===== src/rtl/ps2_pkg.sv =====
// Shared definitions for the PS/2 mouse host: FSM states, odd parity and the
// fixed configuration command/response table.
package ps2_pkg;

    localparam int unsigned TMR_W     = 27;
    localparam int unsigned BIT_CNT_W = 4;
    localparam int unsigned STEP_W    = 3;
    localparam int unsigned RESP_W    = 2;

    localparam logic [STEP_W-1:0] LAST_STEP = STEP_W'(3);

    localparam logic [7:0] ACK_BYTE       = 8'hFA;
    localparam logic [7:0] RESEND_BYTE    = 8'hFE;
    localparam logic [7:0] BAT_OK_BYTE    = 8'hAA;
    localparam logic [7:0] DEVICE_ID_BYTE = 8'h00;

    localparam logic [7:0] CMD_RESET    = 8'hFF;
    localparam logic [7:0] CMD_SET_RATE = 8'hF3;
    localparam logic [7:0] CMD_RATE_100 = 8'h64;
    localparam logic [7:0] CMD_ENABLE   = 8'hF4;

    typedef enum logic [3:0] {
        ST_IDLE,
        ST_INHIBIT,
        ST_RTS,
        ST_TX_BITS,
        ST_TX_ACK,
        ST_RX_WAIT,
        ST_RX_BITS,
        ST_CHECK,
        ST_NEXT,
        ST_DONE,
        ST_FAIL
    } state_t;

    function automatic logic odd_parity(input logic [7:0] b);
        return ~^b;
    endfunction

    function automatic logic [7:0] step_cmd(input logic [STEP_W-1:0] step);
        case (step)
            STEP_W'(0): return CMD_RESET;
            STEP_W'(1): return CMD_SET_RATE;
            STEP_W'(2): return CMD_RATE_100;
            default:    return CMD_ENABLE;
        endcase
    endfunction

    // Only the reset command answers with more than the ACK (ACK, BAT result, ID).
    function automatic logic [RESP_W-1:0] step_resp_cnt(input logic [STEP_W-1:0] step);
        return (step == STEP_W'(0)) ? RESP_W'(3) : RESP_W'(1);
    endfunction

    function automatic logic [7:0] step_resp(input logic [STEP_W-1:0] step,
                                             input logic [RESP_W-1:0] idx);
        if (step != STEP_W'(0)) return ACK_BYTE;
        case (idx)
            RESP_W'(0): return ACK_BYTE;
            RESP_W'(1): return BAT_OK_BYTE;
            default:    return DEVICE_ID_BYTE;
        endcase
    endfunction

endpackage


===== src/rtl/ps2_line_sync.sv =====
// Synchronizes the raw PS/2 clock/data lines and flags device clock falling edges.
module ps2_line_sync (
    input  logic clk,
    input  logic rst,
    input  logic ps2c_in,
    input  logic ps2d_in,
    output logic clk_fall_c,
    output logic data_sync
);

    logic c_meta;
    logic c_sync;
    logic c_prev;
    logic d_meta;

    // Idle-high reset values so leaving reset never fakes a falling edge.
    always_ff @(posedge clk) begin
        if (!rst) begin
            c_meta    <= 1'b1;
            c_sync    <= 1'b1;
            c_prev    <= 1'b1;
            d_meta    <= 1'b1;
            data_sync <= 1'b1;
        end else begin
            c_meta    <= ps2c_in;
            c_sync    <= c_meta;
            c_prev    <= c_sync;
            d_meta    <= ps2d_in;
            data_sync <= d_meta;
        end
    end

    assign clk_fall_c = c_prev & ~c_sync;

endmodule


===== src/rtl/ps2_mouse_init.sv =====
// PS/2 mouse configuration controller: sends FF, F3, 64, F4 with response
// checking and retries, then hands the lines to the packet decoder via ready.
module ps2_mouse_init
    import ps2_pkg::*;
#(
    parameter int unsigned INHIBIT_CYCLES = 10000,
    parameter int unsigned BIT_TIMEOUT    = 200000,
    parameter int unsigned RESP_TIMEOUT   = 60000000,
    parameter int unsigned MAX_RETRY      = 3
) (
    input  logic       clk,
    input  logic       rst,
    input  logic       start,
    input  logic       ps2c_in,
    input  logic       ps2d_in,
    output logic       ps2c_oe,
    output logic       ps2d_oe,
    output logic       busy,
    output logic       ready,
    output logic       fail,
    output logic [1:0] retry_cnt
);

    state_t                state;
    logic [TMR_W-1:0]      timer;
    logic [BIT_CNT_W-1:0]  bit_cnt;
    logic [STEP_W-1:0]     step;
    logic [RESP_W-1:0]     resp_idx;
    logic [9:0]            tx_shift;
    logic [7:0]            rx_byte;
    logic                  rx_par;
    logic                  rx_stop;

    logic                  clk_fall_c;
    logic                  data_s;
    logic [TMR_W-1:0]      tmr_limit_c;
    logic [7:0]            cmd_c;
    logic                  line_active_c;
    logic                  timeout_c;
    logic                  frame_ok_c;
    logic                  byte_ok_c;
    logic                  resend_c;
    logic                  check_bad_c;
    logic                  err_c;
    logic                  abort_c;
    logic                  retry_left_c;

    ps2_line_sync u_sync (
        .clk        (clk),
        .rst        (rst),
        .ps2c_in    (ps2c_in),
        .ps2d_in    (ps2d_in),
        .clk_fall_c (clk_fall_c),
        .data_sync  (data_s)
    );

    // The first device clock of a command may come late, so it shares the response bound.
    always_comb begin
        tmr_limit_c = TMR_W'(BIT_TIMEOUT - 1);
        if (state == ST_RX_WAIT || (state == ST_TX_BITS && bit_cnt == BIT_CNT_W'(0)))
            tmr_limit_c = TMR_W'(RESP_TIMEOUT - 1);
    end

    always_comb begin
        cmd_c         = step_cmd(step);
        line_active_c = state inside {ST_TX_BITS, ST_TX_ACK, ST_RX_WAIT, ST_RX_BITS};
        timeout_c     = line_active_c && !clk_fall_c && (timer == tmr_limit_c);
        frame_ok_c    = rx_stop && (rx_par == odd_parity(rx_byte));
        byte_ok_c     = frame_ok_c && (rx_byte == step_resp(step, resp_idx));
        resend_c      = frame_ok_c && (resp_idx == RESP_W'(0)) && (rx_byte == RESEND_BYTE);
        check_bad_c   = (state == ST_CHECK) && !byte_ok_c;
        err_c         = timeout_c
                     || (state == ST_TX_ACK && clk_fall_c && data_s)
                     || (check_bad_c && !resend_c);
        abort_c       = err_c || check_bad_c;
        retry_left_c  = (retry_cnt != 2'(MAX_RETRY));
    end

    always_ff @(posedge clk) begin
        if (!rst) begin
            state     <= ST_IDLE;
            ps2c_oe   <= 1'b0;
            ps2d_oe   <= 1'b0;
            busy      <= 1'b0;
            ready     <= 1'b0;
            fail      <= 1'b0;
            retry_cnt <= 2'd0;
            timer     <= '0;
            bit_cnt   <= '0;
            step      <= '0;
            resp_idx  <= '0;
            tx_shift  <= '0;
            rx_byte   <= '0;
            rx_par    <= 1'b0;
            rx_stop   <= 1'b0;
        end else begin
            timer <= timer + TMR_W'(1);
            if (line_active_c && clk_fall_c)
                timer <= '0;

            case (state)
                ST_IDLE: begin
                    state   <= ST_INHIBIT;
                    busy    <= 1'b1;
                    ps2c_oe <= 1'b1;
                    timer   <= '0;
                end

                // Last inhibit cycle overlaps the start bit in RTS.
                ST_INHIBIT: begin
                    if (timer == TMR_W'(INHIBIT_CYCLES - 2)) begin
                        state   <= ST_RTS;
                        ps2d_oe <= 1'b1;
                        timer   <= '0;
                    end
                end

                ST_RTS: begin
                    state    <= ST_TX_BITS;
                    ps2c_oe  <= 1'b0;
                    tx_shift <= {1'b1, odd_parity(cmd_c), cmd_c};
                    bit_cnt  <= '0;
                    timer    <= '0;
                end

                ST_TX_BITS: begin
                    if (clk_fall_c) begin
                        ps2d_oe  <= ~tx_shift[0];
                        tx_shift <= {1'b1, tx_shift[9:1]};
                        bit_cnt  <= bit_cnt + BIT_CNT_W'(1);
                        if (bit_cnt == BIT_CNT_W'(9)) begin
                            state <= ST_TX_ACK;
                            timer <= '0;
                        end
                    end
                end

                ST_TX_ACK: begin
                    if (clk_fall_c && !data_s) begin
                        state    <= ST_RX_WAIT;
                        resp_idx <= '0;
                        timer    <= '0;
                    end
                end

                ST_RX_WAIT: begin
                    if (clk_fall_c && !data_s) begin
                        state   <= ST_RX_BITS;
                        bit_cnt <= '0;
                        timer   <= '0;
                    end
                end

                ST_RX_BITS: begin
                    if (clk_fall_c) begin
                        bit_cnt <= bit_cnt + BIT_CNT_W'(1);
                        if (bit_cnt < BIT_CNT_W'(8)) begin
                            rx_byte <= {data_s, rx_byte[7:1]};
                        end else if (bit_cnt == BIT_CNT_W'(8)) begin
                            rx_par <= data_s;
                        end else begin
                            rx_stop <= data_s;
                            state   <= ST_CHECK;
                            timer   <= '0;
                        end
                    end
                end

                ST_CHECK: begin
                    if (byte_ok_c)
                        state <= ST_NEXT;
                end

                ST_NEXT: begin
                    timer <= '0;
                    if (resp_idx != step_resp_cnt(step) - RESP_W'(1)) begin
                        resp_idx <= resp_idx + RESP_W'(1);
                        state    <= ST_RX_WAIT;
                    end else if (step == LAST_STEP) begin
                        state <= ST_DONE;
                        ready <= 1'b1;
                        busy  <= 1'b0;
                    end else begin
                        step     <= step + STEP_W'(1);
                        resp_idx <= '0;
                        state    <= ST_INHIBIT;
                        ps2c_oe  <= 1'b1;
                        ps2d_oe  <= 1'b0;
                    end
                end

                ST_DONE, ST_FAIL: begin
                    if (start) begin
                        state     <= ST_INHIBIT;
                        step      <= '0;
                        resp_idx  <= '0;
                        retry_cnt <= 2'd0;
                        fail      <= 1'b0;
                        ready     <= 1'b0;
                        busy      <= 1'b1;
                        ps2c_oe   <= 1'b1;
                        ps2d_oe   <= 1'b0;
                        timer     <= '0;
                    end
                end

                default: state <= ST_IDLE;
            endcase

            // Errors restart from the reset command; a resend repeats the current one.
            if (abort_c) begin
                timer    <= '0;
                resp_idx <= '0;
                if (!retry_left_c) begin
                    state   <= ST_FAIL;
                    fail    <= 1'b1;
                    busy    <= 1'b0;
                    ps2c_oe <= 1'b0;
                    ps2d_oe <= 1'b0;
                end else begin
                    state     <= ST_INHIBIT;
                    ps2c_oe   <= 1'b1;
                    ps2d_oe   <= 1'b0;
                    retry_cnt <= retry_cnt + 2'd1;
                    if (err_c)
                        step <= '0;
                end
            end
        end
    end

endmodule

===== config.mk =====
export PLATFORM = asap7
export DESIGN_NAME = ps2_mouse_init
export DESIGN_NICKNAME = d
export VERILOG_FILES = /design/src/rtl/ps2_pkg.sv /design/src/rtl/ps2_line_sync.sv /design/src/rtl/ps2_mouse_init.sv
export SDC_FILE = /design/constraint.sdc
export NUM_CORES = 1
export LEC_CHECK = 0
export BUFFER_PORTS_ARGS = -buffer_cell BUFx2_ASAP7_75t_R
export CAP_MARGIN = 30
export CORE_MARGIN = 1.5
export CORE_UTILIZATION = 64
export CORNER = BC
export CTS_CLUSTER_SIZE = 25
export DETAILED_ROUTE_END_ITERATION = 10
export PLACE_DENSITY = 0.84
export SETUP_SLACK_MARGIN = 30.0
export SYNTH_ARGS = -nofsm -noshare
export SYNTH_HDL_FRONTEND = slang
export SYNTH_SLANG_ARGS = --single-unit

===== constraint.sdc =====
# times in ps, capacitances in fF
create_clock -name clk -period 660 [get_ports clk]
set_clock_uncertainty 5 [all_clocks]
set_input_delay 66 -clock clk [delete_from_list [all_inputs] [get_ports clk]]
set_output_delay 66 -clock clk [all_outputs]
set_load 2 [all_outputs]

==> qor.csv, run 1 <==
stage;metric;value;unit
run_status;outcome;complete, no violations;
global_route;GRT Total Usage;8.06;%
routing;Final ANT Viol Nets;0;
routing;Vias;4101;
timing;Tightest Pin Transition;146;ps
routing;Post-Route WL;999;um
die;CORE AREA;87.2;um2
timing;Rel. slew slack;54.3;%
final_layout;multi-input logic area;33.4;um2
die;I/O Pins;12;
place;dpl hpwl;711;um
timing;Fin Setup TNS;0;ps
clock_network;CTS root buf;BUFx2;
power_and_ir_drop;Int Pwr;315;uW
yosys;compound-cell area share of the yosys netlist;17.8;%
final_layout;share of cells above drive strength 1;26.1;%
routing;drt drc;0;
hold_path;Hold Path Class;primary input to flop;
final_layout;commonest non-fill, non-tap cell in the layout;DFFHQNx1;
worst_setup_path;CP arrival;432;ps
yosys;YS warnings;1;
timing;max-slew violation count;0;
power_and_ir_drop;sequential share of power;47.3;%
worst_setup_path;Setup CP Type;flop to flop;
timing;fin crit share;60.4;%
yosys;Mapped Cells;462;
routing;initial DRC count;175;
power_and_ir_drop;Sw Pwr;144;uW
routing;drt via density;7.67;
final_layout;Final Instance Area;61.3;um2
worst_setup_path;Crit path required time;693;ps
yosys;Yosys cell types;34;
final_layout;Util after Layout;70.3;%
yosys;xor/xnor share of the synthesized area;3.89;%
timing;FMAX;2.51;GHz
global_route;global-route wire length before repair;1660;um
clock_network;H-tree depth;3;
yosys;Post-Syn Area;58.1;um2
place;Port Buf Inserts;11;
final_layout;Area Growth Syn to Fin;5.49;%
yosys;sequential fraction of the synthesis area;36.1;%
worst_setup_path;crit path max fanout;27;
timing;Finish-stage setup viols;0;
clock_network;Post-CTS Resized;0;
timing;hold slack;24.9;ps
yosys;main combinational cell family by area after synthesis;simple AND/OR/NAND/NOR gates;
die;height of the die;12.5;um
clock_network;Clock Path Buffers;2;
power_and_ir_drop;Switching Share;31.4;%
power_and_ir_drop;PD cells;7490;mW/mm2
timing;Final min period;399;ps
worst_setup_path;CP startpoint kind;flop;
final_layout;nets;467;
power_and_ir_drop;Worst VDD drop;2.58;mV
yosys;simple-gate share of the synthesized area;35.9;%
clock_network;TritonCTS Buffers;9;
yosys;synthesized-area fraction occupied by adder cells;0;%
clock_network;Sinks on Clock Net;72;
place;gpl congestion;0.576;
clock_network;# hold bufs at CTS;0;
yosys;Synth Register Bits;72;
job;Max Cap Viol;0;
power_and_ir_drop;LEAKAGE;39.8;nW
routing;DR WL/cell;1.87;um
global_route;pin count of the biggest net entering global routing;36;
final_layout;n_diodes;0;
clock_network;Clk Latency, worst-skew pair;48;ps
die;Initial Utilization;66.6;%
die;Core Rows;34;
yosys;Syn Nets;467;
final_layout;FF+latch area;21.0;um2
final_layout;Fill cells;449;
die;die area;157;um2
die;die width;12.5;um
clock_network;Clock Pin Slew Worst Setup and Hold Paths;27;ps
timing;RSZ-0062 raised after global routing;false;
timing;Hold Violations, Final;0;
global_route;Overflow after GRT;0;
power_and_ir_drop;Logic pwr share;23.8;%
worst_setup_path;crit end category;flop;
routing;drt pass-1 iters;3;
yosys;average size of a mapped cell;0.126;um2
place;area of placed instances;59.3;um2
global_route;vias in the first global route;3744;
clock_network;CTS tree;built;
power_and_ir_drop;Clock power frac;28.9;%
clock_network;postcts setup bufs;0;
final_layout;most frequent cells in the layout;72 x DFFHQNx1, 58 x NAND2x1, 48 x AND3x1;
## synthesized netlist by cell type, drive strengths merged
cell    number  area share (%)
AND2        17             2.7
AND3        48             7.2
AND4        19             3.3
AND5         2            0.40
AO21        11             1.7
AO211        2            0.80
AO221        1            0.25
AO32         4            0.80
AOI21        9             1.8
AOI211       7             2.1
AOI221       1            0.35
BUF         22             2.8
DFFHQN      72              36
INV         47             3.5
NAND2       58             8.7
NAND3        2            0.55
NOR2        17             2.6
NOR3         4             1.1
OA21        16             2.8
OA211       23             4.6
OA31         2            0.75
OAI21        9             1.8
OR2         18             2.9
OR3         20             3.2
OR4          8             1.4
OR5          9             1.8
XNOR2       10             2.8
XOR2         4             1.1
## state kept, by name, indices dropped and copies added, names as in the netlist, 2 cells and up
| register | cells |
|---|---|
| retry_cnt | 2 |
| state | 4 |
| rx_byte | 8 |
| resp_idx | 2 |
| bit_cnt | 4 |
| timer | 27 |
| tx_shift | 10 |
| step | 3 |
## power by group through the flow
stage / logic (mW) / clock network, mW / registers, mW
floorplan: 0.113 / 0 / 0.210
global placement: 0.107 / 0 / 0.223
detailed placement: 0.108 / 0 / 0.224
CTS: 0.109 / 0.133 / 0.217
global route: 0.114 / 0.138 / 0.219
finish: 0.109 / 0.133 / 0.217
## metrics by stage
stage,worst slack (ps),cells,power (mW)
after floorplan,347,462,0.323
after global placement,278,519,0.330
after detailed placement,269,519,0.332
after CTS,270,535,0.458
after global routing,249,535,0.470
final,261,535,0.459
## layout make-up
cell class / count / area share, %
multi-input cells: 321 / 54.6
flip-flops and latches: 72 / 34.2
inverters: 47 / 3.35
well taps: 68 / 3.23
clock buffers: 15 / 3.12
repair buffers: 11 / 1.31
clock inverters: 1 / 0.190
## kinds of logic (layout without fill, tap and decap cells)
family,count (synthesis),after routing
simple gates,222,222
compound gates,85,85
flops,72,72
buf+inv,69,74
xor+xnor,14,14
## routing by layer
| metal | GRT usage (%) | routed length (um) |
|---|---|---|
| M3 | 15.8 | 488 |
| M2 | 19.1 | 405 |
| M5 | 2.53 | 23 |
| M4 | 1.87 | 81 |
| M6 | 0 | 0 |
| M7 | 0 | 0 |
## critical path, stage by stage, from the launching register on
cell and delay [ps]:
DFFHQNx1 89, INVx1 44, AND4x1 42, OR4x1 16, AOI211x1 16, OR3x1 55
NOR3x1 77, AND3x1 34
## worst paths after layout
path	start	endpoint	slack (ps)	cells after the start
min reg2reg	u_sync.d_meta$_SDFF_PN1_	u_sync.data_sync$_SDFF_PN1_	26	1
min	ps2d_in	u_sync.d_meta$_SDFF_PN1_	25	2
max	state[0]$_SDFFE_PN0P_	timer[24]$_SDFF_PP0_	261	7
max reg2reg	state[0]$_SDFFE_PN0P_	timer[24]$_SDFF_PP0_	261	7
Power figures use the tool's default switching activity.
==> inputs of run 2 (changes only) <==
Settings changed: CORE_UTILIZATION 64 to 56, PLACE_DENSITY 0.84 to 0.78.
Clock period 660 ps to 330 ps, I/O delays scaled along.
==> run 2 against run 1 <==
Against the previous run: hold slack worse by 21 ps; via count down 2.4%; flip-flop and latch count did not move; first-iteration DRC count fell by 17%.
==> qor.csv, run 2 (synthesized netlist as in run 1, its figures left out) <==
stage;metric;value;unit;change
timing;Rel. slew slack;69.6;%;+15 points
worst_setup_path;CP most frequent cell;OR5x1;;
final_layout;share of cells above drive strength 1;28.8;%;+2.7 points
place;gpl congestion;0.537;;-6.7%
final_layout;Area Growth Syn to Fin;8.20;%;
die;height of the die;13.2;um;+5.3%
worst_setup_path;crit path max fanout;5;;-81%
timing;Finish-stage setup viols;0;;unchanged
timing;Final min period;291;ps;-108 ps
worst_setup_path;worst path bufs/invs;0;;-1
routing;Post-Route WL;949;um;-5.0%
routing;DR WL/cell;1.70;um;-8.8%
die;Initial Utilization;57.3;%;-9.3 points
clock_network;H-tree depth;3;;unchanged
worst_setup_path;Worst path slowest cell;DFFHQNx1;;
power_and_ir_drop;Worst VDD drop;4.96;mV;+92%
worst_setup_path;CP cell instances;OR5x1, OR5x1, OR5x1, OR5x1, OR3x1, XOR2x2, AND2x2;;
worst_setup_path;crit end category;flop;;
timing;max-slew violation count;0;;unchanged
timing;FMAX;3.44;GHz;+37%
final_layout;Largest Register;timer;;
timing;Tightest Pin Transition;97.4;ps;-49.0 ps
clock_network;CTS root buf;BUFx2;;
timing;hold slack;4.03;ps;-20.9 ps
final_layout;commonest non-fill, non-tap cell in the layout;DFFHQNx1;;
worst_setup_path;Top delay family on crit path;simple AND/OR/NAND/NOR gates;;
clock_network;Clock Path Buffers;2;;unchanged
global_route;GRT Total Usage;6.72;%;-1.3 points
routing;WL M2;411;um;+1.5%
routing;drt via density;7.19;;-6.2%
routing;drt drc;0;;unchanged
place;dpl hpwl;677;um;-4.8%
clock_network;Sinks on Clock Net;72;;unchanged
global_route;pin count of the biggest net entering global routing;35;;-2.8%
routing;WL M4;75;um;-7.4%
clock_network;CTS tree;built;;
routing;initial DRC count;146;;-17%
global_route;Overflow after GRT;0;;unchanged
timing;Hold Violations, Final;0;;unchanged
final_layout;most frequent cells in the layout;71 x DFFHQNx1, 58 x NAND2x1, 48 x AND3x1;;
worst_setup_path;Setup CP Type;flop to flop;;
power_and_ir_drop;PD cells;14800;mW/mm2;+98%
global_route;global-route wire length before repair;1600;um;-3.7%
clock_network;Clk Latency, worst-skew pair;47;ps;about the same
worst_setup_path;Largest stage delay, worst path;47;ps;-42 ps
run_status;outcome;complete, no violations;;
job;Max Cap Viol;0;;unchanged
routing;drt pass-1 iters;3;;unchanged
worst_setup_path;Crit path required time;364;ps;-329 ps
clock_network;TritonCTS Buffers;9;;unchanged
final_layout;max reg flops;27;;unchanged
final_layout;nets;483;;+3.4%
final_layout;Fill cells;532;;+18%
place;Port Buf Inserts;11;;unchanged
die;die area;174;um2;+11%
worst_setup_path;CP arrival;324;ps;-108 ps
die;I/O Pins;12;;unchanged
clock_network;Clock Pin Slew Worst Setup and Hold Paths;27;ps;about the same
worst_setup_path;setup slack, reg-to-reg;39;ps;-222 ps
final_layout;n_diodes;0;;unchanged
timing;Fin Setup TNS;0;ps;unchanged
die;Core Rows;37;;+8.8%
routing;Final ANT Viol Nets;0;;unchanged
timing;RSZ-0062 raised after global routing;false;;
routing;Vias;4004;;-2.4%
final_layout;FF+latch area;21.0;um2;about the same
routing;M3 WL;439;um;-10%
die;die width;13.2;um;+5.3%
die;CORE AREA;101;um2;+16%
final_layout;biggest regs;timer (27), tx_shift (10), rx_byte (8);;
global_route;vias in the first global route;3712;;-0.85%
hold_path;Hold Path Class;primary input to flop;;
worst_setup_path;CP startpoint kind;flop;;
final_layout;multi-input logic area;33.4;um2;unchanged
power_and_ir_drop;LEAKAGE;41.7;nW;+4.6%
timing;fin crit share;88.1;%;+28 points
## run 2: power breakdown
group	internal [mW]	switching, mW	leakage (nW)
clock	0.148	0.120	1.72
sequential	0.383	0.0252	11.7
combinational	0.115	0.141	28.2
total	0.646	0.286	41.7
## run 2: final cells by class
class,instances,area share [%]
Clock buffer,14,3.04
Clock inverter,2,0.232
Inverter,47,3.27
Multi-Input combinational cell,321,53.2
Sequential cell,72,33.4
Tap cell,74,3.43
Timing Repair Buffer,27,3.43
## run 2: what timing repair did
item                                    in CTS  in global routing
pin swaps                                    1                  3
hold buffers                                 2                  1
endpoints found under the setup margin       1                  2
setup buffers                                2                  3
hold endpoints to repair                     2                  1
gates resized for setup                      0                  0
## run 2: worst paths after layout
| check | start | to | cells after the start |
|---|---|---|---|
| setup / recovery | timer[3]$_SDFF_PP0_ | timer[25]$_SDFF_PP0_ | 7 |
| setup reg to reg | timer[3]$_SDFF_PP0_ | timer[25]$_SDFF_PP0_ | 7 |
| hold reg to reg | u_sync.d_meta$_SDFF_PN1_ | u_sync.data_sync$_SDFF_PN1_ | 1 |
| hold / removal | ps2c_in | u_sync.c_meta$_SDFF_PN1_ | 3 |
## run 2: layer usage
metal | track usage, % | vias up
M1 | - | 1642
M2 | 16.1 | 2123
M3 | 12.7 | 213
M4 | 1.88 | 24
M5 | 2.03 | 2
M6 | 0 | 0
M7 | 0 | -
## run 2: tightest hold or removal path, delay by kind of cell
family,cells,cell delay [ps]
buffers and inverters,2,22
and+or+nand+nor,1,15
## run 2: through the flow
stage | setup slack [ps] | std cells | cell area, um2 | power, mW | util [%]
2_1_floorplan | 25.5 | 462 | 58.1 | 0.647 | -
3_3_place_gp | 30.5 | 533 | 60.2 | 0.670 | 59.3
3_5_place_dp | 28.1 | 533 | 60.2 | 0.671 | 59.3
4_1_cts | 30.6 | 553 | 62.5 | 0.934 | 61.7
5_1_grt | 32.4 | 557 | 62.9 | 0.958 | 62.0
6_report | 39.4 | 557 | 62.9 | 0.932 | 62.0
==> inputs of run 3 (changes only) <==
Settings changed: CORE_UTILIZATION 56 to 23, GPL_TIMING_DRIVEN set to 0, PLACE_DENSITY 0.78 to not set.
==> run 3 against run 2 <==
Against the previous run: worst setup slack worse by 1.9 ps; fmax is 0.66% lower; register-to-register slack worse by 2 ps; critical path depth is 1 higher; sequential power hardly changed; clock power is 15% lower; sequential share of layout area is 0.95 points lower; flip-flop and latch count stayed put; combinational power is 6% higher; non-clock buffer count is 13 higher; via count is 0.32% higher; global-route usage is 3.0 points lower; critical endpoint unchanged; largest power group unchanged.
==> qor.csv, run 3 (synthesized netlist as in run 1, its figures left out) <==
stage;metric;value;unit;change
place;Placed Cells;588;;+10%
timing;final worst slack;37.5;ps;-1.94 ps
routing;drt via density;6.56;;-8.7%
clock_network;H-tree depth;3;;unchanged
routing;Final ANT Viol Nets;0;;unchanged
worst_setup_path;CP startpoint kind;flop;;
final_layout;nets;496;;+2.7%
final_layout;commonest non-fill, non-tap cell in the layout;DFFHQNx1;;
final_layout;Post-Layout Cell Count;612;;+9.9%
timing;Finish-stage setup viols;0;;unchanged
global_route;vias in the first global route;3579;;-3.6%
hold_path;Hold Path End;u_sync.c_meta$_SDFF_PN1_;;
job;Max Cap Viol;0;;unchanged
final_layout;Largest Register;timer;;
timing;RSZ-0062 raised after global routing;false;;
worst_setup_path;Top delay family on crit path;simple AND/OR/NAND/NOR gates;;
routing;Post-Route WL;1070;um;+12%
final_layout;max reg flops;27;;unchanged
die;height of the die;18.9;um;+43%
global_route;M4 track demand over resource;0.989;%;-0.89 points
worst_setup_path;CP most frequent cell;OR5x1;;
timing;Rel. slew slack;71.6;%;+2.0 points
power_and_ir_drop;Worst VDD drop;2.98;mV;-40%
global_route;Overflow after GRT;0;;unchanged
clock_network;TritonCTS Buffers;9;;unchanged
worst_setup_path;R2R cell count;8;;+1
worst_setup_path;Largest stage delay, worst path;44;ps;-3 ps
timing;hold slack;2.73;ps;-1.31 ps
final_layout;Area Growth Syn to Fin;11.4;%;
timing;fin crit share;88.6;%;+0.59 points
clock_network;Sinks on Clock Net;72;;unchanged
clock_network;CTS tree;built;;
place;dpl hpwl;783;um;+16%
place;gpl congestion;0.520;;-3.3%
power_and_ir_drop;LEAKAGE;42.2;nW;+1.3%
die;Core Rows;58;;+57%
die;CORE AREA;249;um2;+150%
die;Initial Utilization;23.4;%;-34 points
clock_network;Clk Latency, worst-skew pair;49;ps;+2 ps
worst_setup_path;crit end category;flop;;
hold_path;Hold Path Class;primary input to flop;;
clock_network;Clock Pin Slew Worst Setup and Hold Paths;20;ps;-7 ps
routing;Vias;4017;;+0.32%
worst_setup_path;CP arrival;328;ps;+4 ps
routing;drt drc;0;;unchanged
timing;Tightest Pin Transition;91.0;ps;-6.39 ps
worst_setup_path;CP cell instances;OR5x1, BUFx3, OR5x1, OR5x1, OR5x1, OR3x1, XOR2x2, AND2x2;;
final_layout;biggest regs;timer (27), tx_shift (10), rx_byte (8);;
place;Post-Place Worst Slack;13.8;ps;-14.3 ps
hold_path;hold depth;3;;unchanged
final_layout;n_diodes;0;;unchanged
worst_setup_path;setup slack, reg-to-reg;37;ps;-2 ps
worst_setup_path;Worst path slowest cell;DFFHQNx1;;
worst_setup_path;Crit path required time;365;ps;+2 ps
clock_network;CTS root buf;BUFx4;;
final_layout;Fill cells;1101;;+110%
final_layout;most frequent cells in the layout;71 x DFFHQNx1, 58 x NAND2x1, 48 x AND3x1;;
run_status;outcome;complete, no violations;;
timing;FMAX;3.42;GHz;-0.66%
die;I/O Pins;12;;unchanged
global_route;M2 usage;9.15;%;-7.0 points
die;die area;357;um2;+110%
worst_setup_path;crit path max fanout;7;;+2
timing;max-slew violation count;0;;unchanged
clock_network;Clock Path Buffers;2;;unchanged
worst_setup_path;r2r endpoint;timer[25]$_SDFF_PP0_;;
hold_path;HP Start;ps2c_in;;
global_route;GR peak layer;M2;;
die;die width;18.9;um;+43%
timing;Fin Setup TNS;0;ps;unchanged
routing;DR WL/cell;1.74;um;+2.3%
routing;drt pass-1 iters;3;;unchanged
routing;initial DRC count;96;;-34%
worst_setup_path;Critical R2R Launch;timer[4]$_SDFF_PP0_;;
global_route;global-route wire length before repair;1730;um;+8.1%
timing;Final min period;293;ps;+1.94 ps
final_layout;share of cells above drive strength 1;31.0;%;+2.3 points
timing;Hold Violations, Final;0;;unchanged
worst_setup_path;worst path bufs/invs;1;;+1
global_route;pin count of the biggest net entering global routing;14;;-60%
global_route;M3 Use GR;6.63;%;-6.1 points
global_route;GRT Total Usage;3.68;%;-3.0 points
worst_setup_path;Setup CP Type;flop to flop;;
power_and_ir_drop;PD cells;14000;mW/mm2;-5.4%
place;Port Buf Inserts;10;;-1
run 3: changes by cell type in the layout (fill, tap and decap cells not counted), sizes merged:
cell	before	now
BUF	41	50
INV	49	53
run 3: what timing repair did:
action / CTS / global route
hold buffers: 2 / 0
setup endpoints to repair: 2 / 18
gates resized for setup: 0 / 2
pin swaps: 3 / 1
endpoints found under the hold margin: 2 / 0
setup buffers: 6 / 0
run 3: layout make-up:
cell class              count  area, um2  share of cell area, %
inverters                  47       2.07                   3.20
flip-flops and latches     72       21.0                   32.5
clock buffers              10       1.15                   1.78
multi-input cells         321       33.6                   51.9
well taps                 116       3.38                   5.23
repair buffers             18       1.40                   2.16
clock inverters             6      0.510                  0.788
plain buffers              22       1.62                   2.50
run 3: power by group:
group	switching [mW]	internal, mW
Clock	0.132	0.0971
Combinational	0.151	0.121
Sequential	0.0227	0.384
Total	0.306	0.602
run 3: routing by layer:
layer | routed length (um) | part of all wire (%)
M7 | 0 | 0
M6 | 0 | 0
M5 | 23 | 2.2
M4 | 49 | 4.6
M3 | 492 | 46
M2 | 503 | 47
run 3: per-stage QoR:
stage / instance area (um2) / power (mW) / utilization [%]
5_1_grt: 64.7 / 0.937 / 26.0
4_1_cts: 64.6 / 0.909 / 26.0
6_report: 64.7 / 0.908 / 26.0
3_3_place_gp: 62.2 / 0.682 / 25.0
2_1_floorplan: 58.1 / 0.647 / -
3_5_place_dp: 62.2 / 0.682 / 25.0
run 3: worst register-to-register path: stages (launching register included):
cell      delay [ps]
DFFHQNx1          44
OR5x1             35
BUFx3             19
OR5x1             38
OR5x1             38
OR5x1             40
OR3x1             28
XOR2x2            26
AND2x2            14
run 3: worst max path at each step:
stage / from / endpoint / slack (ps) / cells past startpoint
final: timer[4]$_SDFF_PP0_ / timer[25]$_SDFF_PP0_ / 37 / 8
after global routing: timer[4]$_SDFF_PP0_ / timer[25]$_SDFF_PP0_ / 31 / 8
after CTS: state[2]$_SDFFE_PN0P_ / timer[24]$_SDFF_PP0_ / 34 / 9
after detailed placement: timer[0]$_SDFF_PP0_ / timer[25]$_SDFF_PP0_ / 14 / 8
after global placement: timer[0]$_SDFF_PP0_ / timer[25]$_SDFF_PP0_ / 12 / 8
after floorplan: timer[0]$_SDFF_PP0_ / timer[25]$_SDFF_PP0_ / 26 / 8
